<file path="src/rtl/tinyarch_pkg.sv">
// Purpose: shared types and constants for the tinyarch fetch/decode pair.
// Latency: n/a (types and constants only).
// Backpressure: n/a.
// Contents: jump_mode_e (decoder next-PC request), fetch_state_e (fetch FSM),
//           HALT_INSTR (unary op 7, the program terminator seen by both sides).
package tinyarch_pkg;

    typedef enum logic [1:0] {
        JM_STEP    = 2'd0,
        JM_SKIP_NZ = 2'd1,
        JM_SKIP    = 2'd2,
        JM_JUMP    = 2'd3
    } jump_mode_e;

    typedef enum logic [1:0] {
        IDLE  = 2'd0,
        FETCH = 2'd1,
        EXEC  = 2'd2,
        DONE  = 2'd3
    } fetch_state_e;

    localparam logic [8:0] HALT_INSTR = 9'h1FF;

endpackage

</file>
<file path="src/rtl/instr_fetch_unit_pc_next.sv">
// Purpose: next-PC selection from the decoder's jump request.
// Latency: combinational, 0 cycles.
// Backpressure: none; pure function of its inputs.
// Ports: pc (current PC), jump_mode (0 step, 1 skip-if-nonzero, 2 skip, 3 jump),
//        cond_nonzero, jmp_hi/jmp_lo (jump target bytes) -> pc_nxt.
module pc_next
    import tinyarch_pkg::*;
#(
    parameter int PC_W = 10
) (
    input  logic [PC_W-1:0] pc,
    input  logic [1:0]      jump_mode,
    input  logic            cond_nonzero,
    input  logic [7:0]      jmp_hi,
    input  logic [7:0]      jmp_lo,
    output logic [PC_W-1:0] pc_nxt
);

    logic [15:0] jmp_target;

    assign jmp_target = {jmp_hi, jmp_lo};

    // All arithmetic is PC_W wide, so wrap modulo 2**PC_W comes for free.
    always_comb begin
        pc_nxt = pc + PC_W'(1);
        case (jump_mode_e'(jump_mode))
            JM_STEP:    pc_nxt = pc + PC_W'(1);
            JM_SKIP_NZ: pc_nxt = cond_nonzero ? pc + PC_W'(2) : pc + PC_W'(1);
            JM_SKIP:    pc_nxt = pc + PC_W'(2);
            JM_JUMP:    pc_nxt = PC_W'(jmp_target);  // upper target bits dropped
            default:    pc_nxt = pc + PC_W'(1);
        endcase
    end

endmodule

</file>
<file path="src/rtl/instr_fetch_unit.sv">
// Purpose: owns the PC, reads the instruction ROM and presents one instruction per slot.
// Latency: 2 cycles per instruction (FETCH then EXEC); first instr_valid 2 cycles after start.
// Backpressure: none; the decoder must consume every EXEC slot, start only honoured in IDLE/DONE.
// Ports: clk/rst_n; start/done handshake; finished to decoder; imem_addr/imem_data to the
//        1-cycle synchronous ROM; instr/instr_valid to decoder; jump_mode, cond_nonzero,
//        jmp_hi/jmp_lo from decoder; pc and retired_cnt status.
module instr_fetch_unit #(
    parameter int                 PC_W       = 10,
    parameter int                 INSTR_W    = 9,
    parameter logic [PC_W-1:0]    START_ADDR = '0,
    parameter logic [INSTR_W-1:0] HALT_INSTR = tinyarch_pkg::HALT_INSTR,
    parameter int                 CNT_W      = 16
) (
    input  logic               clk,
    input  logic               rst_n,
    input  logic               start,
    output logic               done,
    output logic               finished,
    output logic [PC_W-1:0]    imem_addr,
    input  logic [INSTR_W-1:0] imem_data,
    output logic [INSTR_W-1:0] instr,
    output logic               instr_valid,
    input  logic [1:0]         jump_mode,
    input  logic               cond_nonzero,
    input  logic [7:0]         jmp_hi,
    input  logic [7:0]         jmp_lo,
    output logic [PC_W-1:0]    pc,
    output logic [CNT_W-1:0]   retired_cnt
);

    import tinyarch_pkg::*;

    fetch_state_e    state;
    logic [PC_W-1:0] pc_nxt;
    logic            is_halt;

    // ROM address tracks pc directly; the read issued in FETCH lands in EXEC.
    assign imem_addr   = pc;
    assign instr       = imem_data;
    assign instr_valid = (state == EXEC);
    assign is_halt     = (instr == HALT_INSTR);
    assign done        = (state == DONE);
    // Raised already in the halting EXEC slot so the decoder can block its memory write.
    assign finished    = (state == DONE) || ((state == EXEC) && is_halt);

    pc_next #(
        .PC_W(PC_W)
    ) u_pc_next (
        .pc           (pc),
        .jump_mode    (jump_mode),
        .cond_nonzero (cond_nonzero),
        .jmp_hi       (jmp_hi),
        .jmp_lo       (jmp_lo),
        .pc_nxt       (pc_nxt)
    );

    always_ff @(posedge clk or negedge rst_n) begin
        if (!rst_n) begin
            state       <= IDLE;
            pc          <= START_ADDR;
            retired_cnt <= '0;
        end else begin
            case (state)
                IDLE, DONE: begin
                    if (start) begin
                        pc          <= START_ADDR;
                        retired_cnt <= '0;
                        state       <= FETCH;
                    end
                end
                FETCH: begin
                    state <= EXEC;
                end
                EXEC: begin
                    if (retired_cnt != {CNT_W{1'b1}}) begin
                        retired_cnt <= retired_cnt + CNT_W'(1);
                    end
                    // Halt wins over any jump request; pc stays on the halt word.
                    if (is_halt) begin
                        state <= DONE;
                    end else begin
                        pc    <= pc_nxt;
                        state <= FETCH;
                    end
                end
                default: begin
                    state <= IDLE;
                end
            endcase
        end
    end

endmodule

</file>
<file path="config.mk">
export PLATFORM = ihp-sg13g2
export DESIGN_NAME = instr_fetch_unit
export DESIGN_NICKNAME = d
export VERILOG_FILES = /design/src/rtl/tinyarch_pkg.sv /design/src/rtl/instr_fetch_unit_pc_next.sv /design/src/rtl/instr_fetch_unit.sv
export SDC_FILE = /design/constraint.sdc
export NUM_CORES = 1
export LEC_CHECK = 0
export BUFFER_PORTS_ARGS = -buffer_cell sg13g2_buf_2
export CORE_UTILIZATION = 30
export CTS_CLUSTER_DIAMETER = 60
export DETAILED_ROUTE_END_ITERATION = 10
export HOLD_SLACK_MARGIN = 0.05
export PLACE_DENSITY = 0.57
export SLEW_MARGIN = 20
export SYNTH_ARGS = -nofsm -noshare
export SYNTH_HDL_FRONTEND = slang
export SYNTH_SLANG_ARGS = --single-unit
</file>
<file path="constraint.sdc">
create_clock -name clk -period 1.4 [get_ports clk]
set_clock_uncertainty 0.2 [all_clocks]
set_input_delay 0.14 -clock clk [delete_from_list [all_inputs] [get_ports clk]]
set_output_delay 0.14 -clock clk [all_outputs]
set_load 0.1 [all_outputs]
</file>
---- Yosys cells after proc, flatten, opt, wreduce, memory -nomap -nowiden ----
Index checks and enable logic that the tools add are counted.
word-level totals
  flip-flop bits (word level) ............. 28
  latch bits .............................. 0
  RAM bits ................................ 0
  memory bits (read-only) ................. 0
  bits of input ports ..................... 31
  output and inout bits ................... 48
  logic and storage cells ................. 36
  memories ................................ 0
operators by class
  add/sub/neg operators ................... 3
  multipliers ............................. 0
  divide/modulo/power cells ............... 0
  magnitude comparators ................... 0
  eq/ne operators ......................... 11
  shift-type cells ........................ 0
  mux-type cells .......................... 11
  bitwise gates (word level) .............. 0
  reduce and logical (&&, ||, !) cells .... 8
operators with widths
  kind                                                                   number
  10-bit one-hot mux with 4 select lines                                 1
  16-bit two-way mux                                                     2
  16-bit one-hot mux with 2 select lines                                 1
  10-bit two-way mux                                                     3
  10-bit one-hot mux with 2 select lines                                 1
  16-bit by 1-bit adder with 16-bit output, second input constant        1
  16-bit != test, second input constant                                  1
  10-bit by 1-bit adder with 10-bit output, second input constant        1
  10-bit by 2-bit adder with 10-bit output, second input constant        1
  9-bit equality test, second input constant                             1
  2-bit equality test, second input constant                             4
  2-bit one-hot mux with 3 select lines                                  1
  3-bit AND reduction                                                    2
  2-bit by 1-bit equality test with 1-bit output, second input constant  2
  2-bit zero test                                                        2
  2-bit two-way mux                                                      2
  2-bit != test, second input constant                                   2
  2-bit by 1-bit != test with 1-bit output, second input constant        1
  2-bit nonzero test                                                     1
  2-bit OR reduction                                                     1
  1-bit logical AND                                                      1
  1-bit logical OR                                                       1

---- Logic depth before layout (Yosys ltp) ----
Gate-level depths: netlist of run 1.
  word-level depth ........................ 5
  depth in mapped cells ................... 8
  gate-level depth less buffers ........... 6

---- Hierarchy ----
From an unflattened synthesis of run 1, not the netlist that was laid out.
unflattened totals
  cell total of the unflattened synthesis .. 246
  area, all modules ....................... 3475.9 um^2
by module, submodules not included
  module            times used  cells an instance  area an instance (um^2)  seq. area each (um^2)
  instr_fetch_unit  1           176                2821.1                   1371.7
  pc_next           1           70                 654.8                    0.0

---- Worst setup path after synthesis of run 1 ----
Ideal clock, no wire load.
  path kind ............................... register -> register
  start point ............................. reg retired_cnt[0]
  end point ............................... reg retired_cnt[13]
  setup time .............................. 0.127 ns
  data arrival time ....................... 1.516 ns
  required time ........................... 1.073 ns
  path slack .............................. -0.443 ns
  stages on the path, launching flop included .. 6
  path buffers ............................ 0
  clock period less this slack ............ 1.843 ns
  cells stage by stage .................... dfrbpq_1 -> nand4_1 -> nor4_2 -> nand3_1 -> or2_2 -> a22oi_1
on the way
  word-level cells in the longest chain between the ends .. 3
  elaborated cells on any way between the ends .. 6
  classes of those cells .................. add/sub (1); eq/ne (2); mux (2); reduce/logical (1)
RTL lines
  element                                                                                RTL line                                        source
  start, declared                                                                        instr_fetch_unit.sv:28                          output logic [CNT_W-1:0] retired_cnt
  start signal, assigned                                                                 instr_fetch_unit.sv:76                          retired_cnt <= retired_cnt + CNT_W'(1);
  16-bit by 1-bit adder with 16-bit output / 16-bit != test (equally long branches)      instr_fetch_unit.sv:76, instr_fetch_unit.sv:75
  16-bit two-way mux / 2-bit by 1-bit != test with 1-bit output (equally long branches)  -
  16-bit one-hot mux with 2 select lines / 3-bit AND reduction (equally long branches)   -
Several ways; a longest one is shown, not always the timed one. The select of a mux whose other input is x is not followed.
A chain may end at the register's enable or synchronous reset.

---- Final worst setup path of run 1 ----
  start point ............................. reg retired_cnt[1]
  end point ............................... reg retired_cnt[14]
Same word-level chain as after synthesis.

==> flow_summary.yaml, run 1 <==
clock_network:
  clk_latency_ns: 0.20
  clkTransAtPathRegs_ns: 0.05
  root_buffer: "buf_4"
  clock-sinks: 28
  cts_buffer_depth: 2
  htree_num_levels: 2
  cts_buffers: 5
  cts_tree: "done"
setup_path:
  critPathMaxFanout: 3
  r2r-end: "retired_cnt[14]"
  path_cells: "nand4_1, buf_1, nor4_2, buf_2, nor2b_2, mux2_1, and2_1"
  slowest_delay_ns: 0.19
  worst-endpoint-arrival_ns: 1.24
  critPathSlowestCell: "dfrbpq_2"
  endpoint: "retired_cnt[14]"
  critPathKind: "register to register"
  cp-end-kind: "register"
  reg2reg_from: "retired_cnt[1]"
  cp.required_ns: 1.29
  worst-r2r-setup-slack_ns: 0.05
  startpoint_type: "register"
  crit_path_start: "retired_cnt[1]"
  reg2reg_depth: 7
global_route:
  antenna_found_initial: 0
  grt_overflow_total: 0
  grt_pass1_vias: 2047
  grt_max_degree: 9
  grt_first_pass_wirelength_um: 13000
  grt.total_usage: 0.0566
power:
  power.leakage_nw: 438
  ir_drop_uv: 8050
  power_density_nw_per_um2: 966
die:
  start_util: 0.306
  design.core.area_um2: 11300
  row_count: 28
  io_pins: 79
  die-area_um2: 20200
  dieWidth_um: 142
  die_y_um: 142
  tap_cells: 0
hold_path:
  hp-class: "input port to register"
place:
  io_buffers: 72
  routabilityCongestion: 0.553
  hpwlAfterDp_um: 6800
  post-place-cells: 336
synthesis:
  synth.top_cell.area_share: 0.397
  synth_nets: 281
  ys_top_cells_by_area: "dfrbpq_1 (40%), o21ai_1 (6.8%), a21oi_1 (6.6%)"
  ys_seq_area_frac: 0.397
  synthesis.area_um2: 3450
  syn_inst: 250
  yosysTopAreaCell: "dfrbpq_1"
  syn_area_per_cell_um2: 13.8
  synth-seq-cells: 28
  ys.flop_type: "dfrbpq_1"
  yosysWarnings: 1
  synth_cell_type_count: 30
outcome:
  outcome: "finished, final reports clean"
sta:
  post-route-period-util: 0.964
  finalSetupTns_ns: 0
  maxSlewHeadroom: 0.906
  fanout_violations: 0
  hold_viol: 0
  worst_pin_slew_ns: 0.235
  max_freq_mhz: 741
  slew_violations: 0
  finalCriticalPeriod_ns: 1.35
  holdWs_ns: 0.104
  setup_violations: 0
  rsz0062_at_grt: "true"
job:
  maxCapViolations: 0
routing:
  finalWirelength_um: 8390
  metal3WireLength_um: 3580
  dr_wl_metal4_um: 137
  num_vias: 2053
  drc: 0
  drt_iter0_drc: 123
  wl_per_cell_um: 23.4
  route.layer.metal2.wl_um: 4660
  drtAntennaViolNets: 0
  viasPerCell: 5.73
  first_pass_iters: 4
layout:
  nets: 389
  layout-drive-gt1-share: 0.335
  n_antenna_cell: 0
  ff_latch_area_um2: 1410
  stdcell_count: 358
  fillerInstances: 735
  multi_input_area_um2: 1770
  syn2layout_area_growth_pct: 34.6
  final_util: 0.412
metrics by stage:
| step | area, µm² | power, W | setup slack, ns |
|---|---|---|---|
| floorplan | 3510 | 0.00356 | -0.151 |
| global placement | 4290 | 0.00412 | 0.0257 |
| detailed placement | 4290 | 0.00413 | 0.0153 |
| CTS | 4580 | 0.00447 | 0.0193 |
| global route | 4650 | 0.00473 | -0.0181 |
| finish | 4650 | 0.00449 | 0.0503 |
how the worst min path moves through the flow:
stage | start | to | slack, ns | depth (start not counted)
finish | jmp_lo[1] | imem_addr[1] | 0.10 | 6
global route | jmp_lo[1] | imem_addr[1] | 0.11 | 6
CTS | jmp_lo[1] | imem_addr[1] | 0.1 | 6
detailed placement | imem_addr[4] | imem_addr[4] | 0.13 | 2
global placement | retired_cnt[15] | retired_cnt[15] | 0.12 | 2
floorplan | rst_n | imem_addr[7] | 0.04 | 0
cells in the mapped netlist, types with 6 or more instances:
| library cell | instances |
|---|---|
| a221oi_1 | 6 |
| inv_1 | 12 |
| nor2_1 | 15 |
| nand3_1 | 15 |
| nand2b_1 | 9 |
| a22oi_1 | 6 |
| o21ai_1 | 26 |
| and2_1 | 9 |
| a21o_1 | 10 |
| nand2_1 | 18 |
| nor3_1 | 7 |
| dfrbpq_1 | 28 |
| nand4_1 | 8 |
| buf_1 | 27 |
| a21oi_1 | 25 |
logic make-up after synthesis:
family,synth area share
and+or+nand+nor,0.268
AOI/OAI and AO/OA,0.215
buffers and inverters,0.0946
DFF,0.397
muxes,0.0210
xor gates and xnor gates,0.00420
sequential cells by signal (all words and copies together) (netlist names):
signal / cells
state: 2
retired_cnt: 16
imem_addr: 10
what timing repair did:
action	CTS	global route
setup endpoints to repair	1	17
setup buffers	1	3
pin swaps	1	4
endpoints found under the hold margin	16	0
hold buffers	12	0
gates resized for setup	0	16
layout by cell type, fill, tap and decap left out, types with 3 or more instances in the layout:
cell           instances
nand3_1               15
a21o_1                 9
dfrbpq_1               6
a21oi_1               23
nor4_1                 3
nand4_1                8
dfrbpq_2              22
a22oi_1                6
nand2_1               18
and2_1                 9
a221oi_1               6
inv_1                 12
buf_1                 38
buf_4                  8
buf_2                 79
nor3_1                 7
nand2b_1               9
mux2_1                 4
dlygate4sd3_1         12
nor2_1                14
o21ai_1               26
nor2b_1                3
power by group:
group | switching, W | internal [W]
Clock | 0.000173 | 0.000148
Combinational | 0.00192 | 0.000680
Sequential | 0.000156 | 0.00142
Total | 0.00225 | 0.00225
per-layer routing:
layer   GRT usage  part of all wire  up-vias
Metal5          0            0.0023        -
Metal3     0.0889              0.43       36
Metal1          -                 -     1112
Metal2      0.144              0.56      901
Metal4          0             0.016        4
cell type report:
class | count | area share
multi-input cells | 178 | 0.382
flip-flops and latches | 28 | 0.304
repair buffers | 133 | 0.282
clock buffers | 7 | 0.0187
inverters | 12 | 0.0141
critical path: cells and delay by family (launching register included):
kind,cells,cell delay (ns)
buffers and inverters,2,0.23
muxes,1,0.16
DFF,1,0.19
and+or+nand+nor,4,0.46
Note: power is estimated with default switching activity, not from simulation.
==> run 2: changes to the inputs <==
--- a/config.mk
+++ b/config.mk
@@ -6,11 +6,12 @@
 export NUM_CORES = 1
 export LEC_CHECK = 0
 export BUFFER_PORTS_ARGS = -buffer_cell sg13g2_buf_2
+export CORE_ASPECT_RATIO = 1.5
 export CORE_UTILIZATION = 30
 export CTS_CLUSTER_DIAMETER = 60
 export DETAILED_ROUTE_END_ITERATION = 10
 export HOLD_SLACK_MARGIN = 0.05
-export PLACE_DENSITY = 0.57
+export PLACE_DENSITY = 0.55
 export SLEW_MARGIN = 20
 export SYNTH_ARGS = -nofsm -noshare
 export SYNTH_HDL_FRONTEND = slang
==> constraint.sdc (replaced) <==
create_clock -name clk -period 1.47 [get_ports clk]
set_clock_uncertainty 0.2 [all_clocks]
set_input_delay 0.147 -clock clk [delete_from_list [all_inputs] [get_ports clk]]
set_output_delay 0.147 -clock clk [all_outputs]
set_load 0.1 [all_outputs]
==> run 2 against run 1 <==
  * Cell count shrank 1.1%
  * Non-clock buffer count is 4 lower
  * Cell area shrank 1.4%
  * Die area grew 0.77%
  * Sequential cell count unchanged
  * Combinational power fell by 6%
  * Power shrank 5.3%
  * Maximum frequency is 5.5% lower
  * Global-route usage about the same
  * Sequential share of layout area rose by 0.29 points
  * Count of clock-buffer cells in the layout stayed put
  * Largest cell class unchanged
==> flow_summary.yaml, run 2 (same netlist as run 1, synthesis figures left out) <==
outcome:
  outcome: "finished, final reports clean"
sta:
  rsz0062_at_grt: "true"
  maxSlewHeadroom: 0.898
  finalCriticalPeriod_ns: 1.43
  finalSetupTns_ns: 0
  post-route-period-util: 0.972
  slew_violations: 0
  fanout_violations: 0
  max_freq_mhz: 700
  setup_violations: 0
  hold_viol: 0
  worst_pin_slew_ns: 0.257
setup_path:
  worst-endpoint-arrival_ns: 1.29
  crit_family: "simple AND/OR/NAND/NOR gates"
  critPathKind: "register to register"
  startpoint_type: "register"
  critPathSlowestCell: "dfrbpq_2"
  cp.required_ns: 1.33
  crit_path_frequent_cell: "o21ai_1"
  slowest_delay_ns: 0.22
  path_cells: "nand4_1, buf_2, nor4_2, a21o_1, buf_1, o21ai_1, o21ai_1"
  cp_num_buf_inv: 2
  cp-end-kind: "register"
  critPathMaxFanout: 5
layout:
  multi_input_area_um2: 1760
  syn2layout_area_growth_pct: 32.7
  n_antenna_cell: 0
  final_util: 0.410
  stdcell_count: 354
  nets: 385
  ff_latch_area_um2: 1400
  layout-drive-gt1-share: 0.308
  fillerInstances: 733
  layout_common_cells: "buf_2 (77), buf_1 (38), o21ai_1 (26)"
  largest_reg_flops: 16
  largest_register: "retired_cnt"
  final_cell_area_um2: 4580
  layout_commonest_cell: "buf_2"
place:
  placed_area_um2: 4200
  post-place-cells: 323
  routabilityCongestion: 0.538
  io_buffers: 72
  hpwlAfterDp_um: 6750
clock_network:
  cts_buffers: 5
  clock-sinks: 28
  htree_num_levels: 2
  clk_latency_ns: 0.20
  cts_tree: "done"
  root_buffer: "buf_4"
  cts_buffer_depth: 2
  clkTransAtPathRegs_ns: 0.05
global_route:
  grtUsagemetal2: 0.157
  grt_most_used_layer: "Metal2"
  grt_first_pass_wirelength_um: 13300
  gr-usage-metal4: 0.00114
  grt.metal3_usage: 0.0790
  grt.total_usage: 0.0567
  grt_max_degree: 9
  antenna_found_initial: 0
  grt_pass1_vias: 2004
  grt_overflow_total: 0
die:
  io_pins: 79
  design.core.area_um2: 11200
  start_util: 0.309
  tap_cells: 0
  die_y_um: 166
  dieWidth_um: 123
  die-area_um2: 20400
  row_count: 34
power:
  power.leakage_nw: 434
  finalPower_w: 0.00425
  p_clk_frac: 0.071
  combPwrFrac: 0.575
  pwr-share-seq: 0.354
  power_density_nw_per_um2: 929
  p_sw_frac: 0.503
  ir_drop_uv: 5370
  internal_power_w: 0.00212
  power.net_switching_w: 0.00214
job:
  maxCapViolations: 0
routing:
  dr_wl_metal4_um: 143
  viasPerCell: 5.86
  drc: 0
  first_pass_iters: 4
  metal3WireLength_um: 3420
  drtAntennaViolNets: 0
  drt_iter0_drc: 133
  num_vias: 2075
  wl_per_cell_um: 24.7
  route.layer.metal2.wl_um: 5190
  finalWirelength_um: 8750
hold_path:
  hp-class: "input port to register"
==> run 2: changes by cell type in the layout (fill, tap and decap cells not counted), moves of 2 or more <==
cell      delta
dfrbpq_1     +4
dfrbpq_2     -4
buf_2        -2
buf_4        -2
==> run 2: layer usage <==
metal,share of wire,up-vias
Metal1,-,1101
Metal2,0.59,943
Metal3,0.39,31
Metal4,0.016,0
Metal5,0,-
==> run 2: final timing paths <==
kind	start	to	slack [ns]	cells after the start
max in group asynchronous	rst_n	retired_cnt[9]	0.33	4
min in group asynchronous	rst_n	imem_addr[4]	0.36	2
worst min register to register	retired_cnt[2]	retired_cnt[2]	0.12	1
worst max-delay path	retired_cnt[2]	retired_cnt[10]	0.04	7
worst min-delay path	jmp_lo[1]	imem_addr[1]	0.11	6
worst max register to register	retired_cnt[2]	retired_cnt[10]	0.04	7
==> run 2: repair_timing <==
action / CTS / global route
endpoints found under the setup margin: 0 / 16
setup buffers: 0 / 12
gates resized for setup: 0 / 5
hold buffers: 11 / 1
hold endpoints to repair: 16 / 1
==> run 2: worst reg2reg max path, stage delays in order (launching register included) <==
cell and delay [ns]:
dfrbpq_2 0.22, nand4_1 0.12, buf_2 0.11, nor4_2 0.21, a21o_1 0.21, buf_1 0.12, o21ai_1 0.07, o21ai_1 0.04
==> run 2: cell type report <==
cell class	instances	share of cell area
clock buffer	7	0.0190
multi-input combinational	178	0.385
sequential	28	0.307
timing repair buffer	129	0.276
inverter	12	0.0143
==> run 2: per-stage QoR <==
step / hold WS, ns / setup slack (ns)
after detailed placement: 0.102 / 0.0451
after global routing: 0.109 / -0.0174
after CTS: 0.0504 / 0.0286
after global placement: 0.103 / 0.0571
after floorplan: 0.0440 / -0.0810
final: 0.107 / 0.0417
==> run 2: power groups by stage <==
stage               Sequential (W)  Combinational [W]  Clock (W)
finish                     0.00151            0.00245   0.000301
global route               0.00153            0.00258   0.000346
CTS                        0.00152            0.00241   0.000317
detailed placement         0.00153            0.00238          0
global placement           0.00153            0.00239          0
floorplan                  0.00209            0.00129          0
==> run 3: changes to the inputs <==
--- a/config.mk
+++ b/config.mk
@@ -12,6 +12,7 @@
 export DETAILED_ROUTE_END_ITERATION = 10
 export HOLD_SLACK_MARGIN = 0.05
 export PLACE_DENSITY = 0.55
+export RECOVER_POWER = 100
 export SLEW_MARGIN = 20
 export SYNTH_ARGS = -nofsm -noshare
 export SYNTH_HDL_FRONTEND = slang
==> run 3 against run 2 <==
  * Core utilization down 0.23 points
  * Sequential cell count unchanged
  * Die area unchanged
  * Count of clock-buffer cells in the layout unchanged
  * Maximum frequency about the same
  * Worst hold slack about the same
  * Critical endpoint unchanged
  * Setup slack about the same
==> flow_summary.yaml, run 3 (same netlist as run 1, synthesis figures left out) <==
outcome:
  outcome: "finished, final reports clean"
layout:
  layout-drive-gt1-share: 0.268
  fillerInstances: 742
  n_antenna_cell: 0
  syn2layout_area_growth_pct: 31.9
  final_cell_area_um2: 4560
  layout_commonest_cell: "buf_2"
  stdcell_count: 354
  nets: 385
  largest_register: "retired_cnt"
  largest_reg_flops: 16
  layout_common_cells: "buf_2 (63), buf_1 (52), o21ai_1 (26)"
job:
  maxCapViolations: 0
setup_path:
  cp-end-kind: "register"
  crit_path_frequent_cell: "o21ai_1"
  startpoint_type: "register"
  critPathSlowestCell: "dfrbpq_2"
  slowest_delay_ns: 0.22
  reg2reg_depth: 7
  crit_path_start: "retired_cnt[2]"
  worst-r2r-setup-slack_ns: 0.04
  critPathKind: "register to register"
  critPathMaxFanout: 5
  reg2reg_from: "retired_cnt[2]"
  r2r-end: "retired_cnt[10]"
  cp.required_ns: 1.33
  path_cells: "nand4_1, buf_2, nor4_2, a21o_1, buf_1, o21ai_1, o21ai_1"
  worst-endpoint-arrival_ns: 1.29
  endpoint: "retired_cnt[10]"
hold_path:
  hp-class: "input port to register"
  min_path_cells: 6
power:
  finalPower_w: 0.00424
  power.leakage_nw: 433
  ir_drop_uv: 5370
  power_density_nw_per_um2: 931
routing:
  drtAntennaViolNets: 0
  viasPerCell: 5.86
  drt_iter0_drc: 159
  route.layer.metal2.wl_um: 5130
  drc: 0
  metal3WireLength_um: 3390
  wl_per_cell_um: 24.5
  dr_wl_metal4_um: 167
  first_pass_iters: 4
  highest_layer: "Metal4"
  finalWirelength_um: 8680
  num_vias: 2076
sta:
  finalSetupTns_ns: 0
  setup_violations: 0
  holdWs_ns: 0.108
  slew_violations: 0
  post-route-period-util: 0.972
  rsz0062_at_grt: "true"
  finalCriticalPeriod_ns: 1.43
  worst_pin_slew_ns: 0.430
  max_freq_mhz: 700
  maxSlewHeadroom: 0.828
  fanout_violations: 0
  hold_viol: 0
clock_network:
  cts_buffers: 5
  clock-sinks: 28
  clkTransAtPathRegs_ns: 0.05
  htree_num_levels: 2
  cts_tree: "done"
  clk_latency_ns: 0.20
  root_buffer: "buf_4"
  cts_buffer_depth: 2
die:
  dieWidth_um: 123
  design.core.area_um2: 11200
  tap_cells: 0
  io_pins: 79
  die-area_um2: 20400
  die_y_um: 166
  start_util: 0.309
  row_count: 34
place:
  placed_area_um2: 4200
  hpwlAfterDp_um: 6750
  post-place-cells: 323
  io_buffers: 72
  routabilityCongestion: 0.538
global_route:
  grt_first_pass_wirelength_um: 13300
  grt_max_degree: 9
  grt.total_usage: 0.0567
  grt_pass1_vias: 2004
  grt_overflow_total: 0
  antenna_found_initial: 0
[run 3: layout make-up]
type                    count  area [µm²]  share of cell area
multi-input cells         178        1760               0.387
flip-flops and latches     28        1400               0.308
repair buffers            129        1240               0.272
clock buffers               7        87.1              0.0191
inverters                  12        65.3              0.0143
[run 3: worst max-delay path: cells and delay by family, from the launching register on]
kind                   cells  cell delay, ns
AOI/OAI and AO/OA          3            0.32
buffers and inverters      2            0.23
DFF                        1            0.22
and+or+nand+nor            2            0.33
[run 3: per-layer routing]
metal | global-route usage | up-vias
Metal3 | 0.0790 | 35
Metal1 | - | 1103
Metal5 | 0 | -
Metal2 | 0.157 | 938
Metal4 | 0.00114 | 0
[run 3: worst min-delay path by stage]
stage,end,startpoint,slack (ns)
global route,imem_addr[1],jmp_lo[1],0.11
global placement,retired_cnt[10],retired_cnt[10],0.10
detailed placement,retired_cnt[2],retired_cnt[2],0.10
finish,imem_addr[1],jmp_lo[1],0.11
CTS,imem_addr[9],jmp_hi[1],0.05
floorplan,imem_addr[5],rst_n,0.04
[run 3: timing repair]
action | in CTS | in global routing
hold buffers | 11 | 1
setup endpoints to repair | 0 | 16
setup buffers | 0 | 12
endpoints found under the hold margin | 16 | 1
resized for setup | 0 | 5
[run 3: per-stage QoR]
step           setup slack, ns  utilization
2_1_floorplan          -0.0810            -
3_3_place_gp            0.0571        0.376
3_5_place_dp            0.0451        0.376
4_1_cts                 0.0286        0.400
5_1_grt                -0.0164        0.408
6_report                0.0413        0.408
[run 3: power breakdown]
part / total, W / switching, W / internal [W]
Sequential: 0.00150 / 0.000163 / 0.00134
Combinational: 0.00244 / 0.00181 / 0.000628
Clock: 0.000301 / 0.000160 / 0.000141
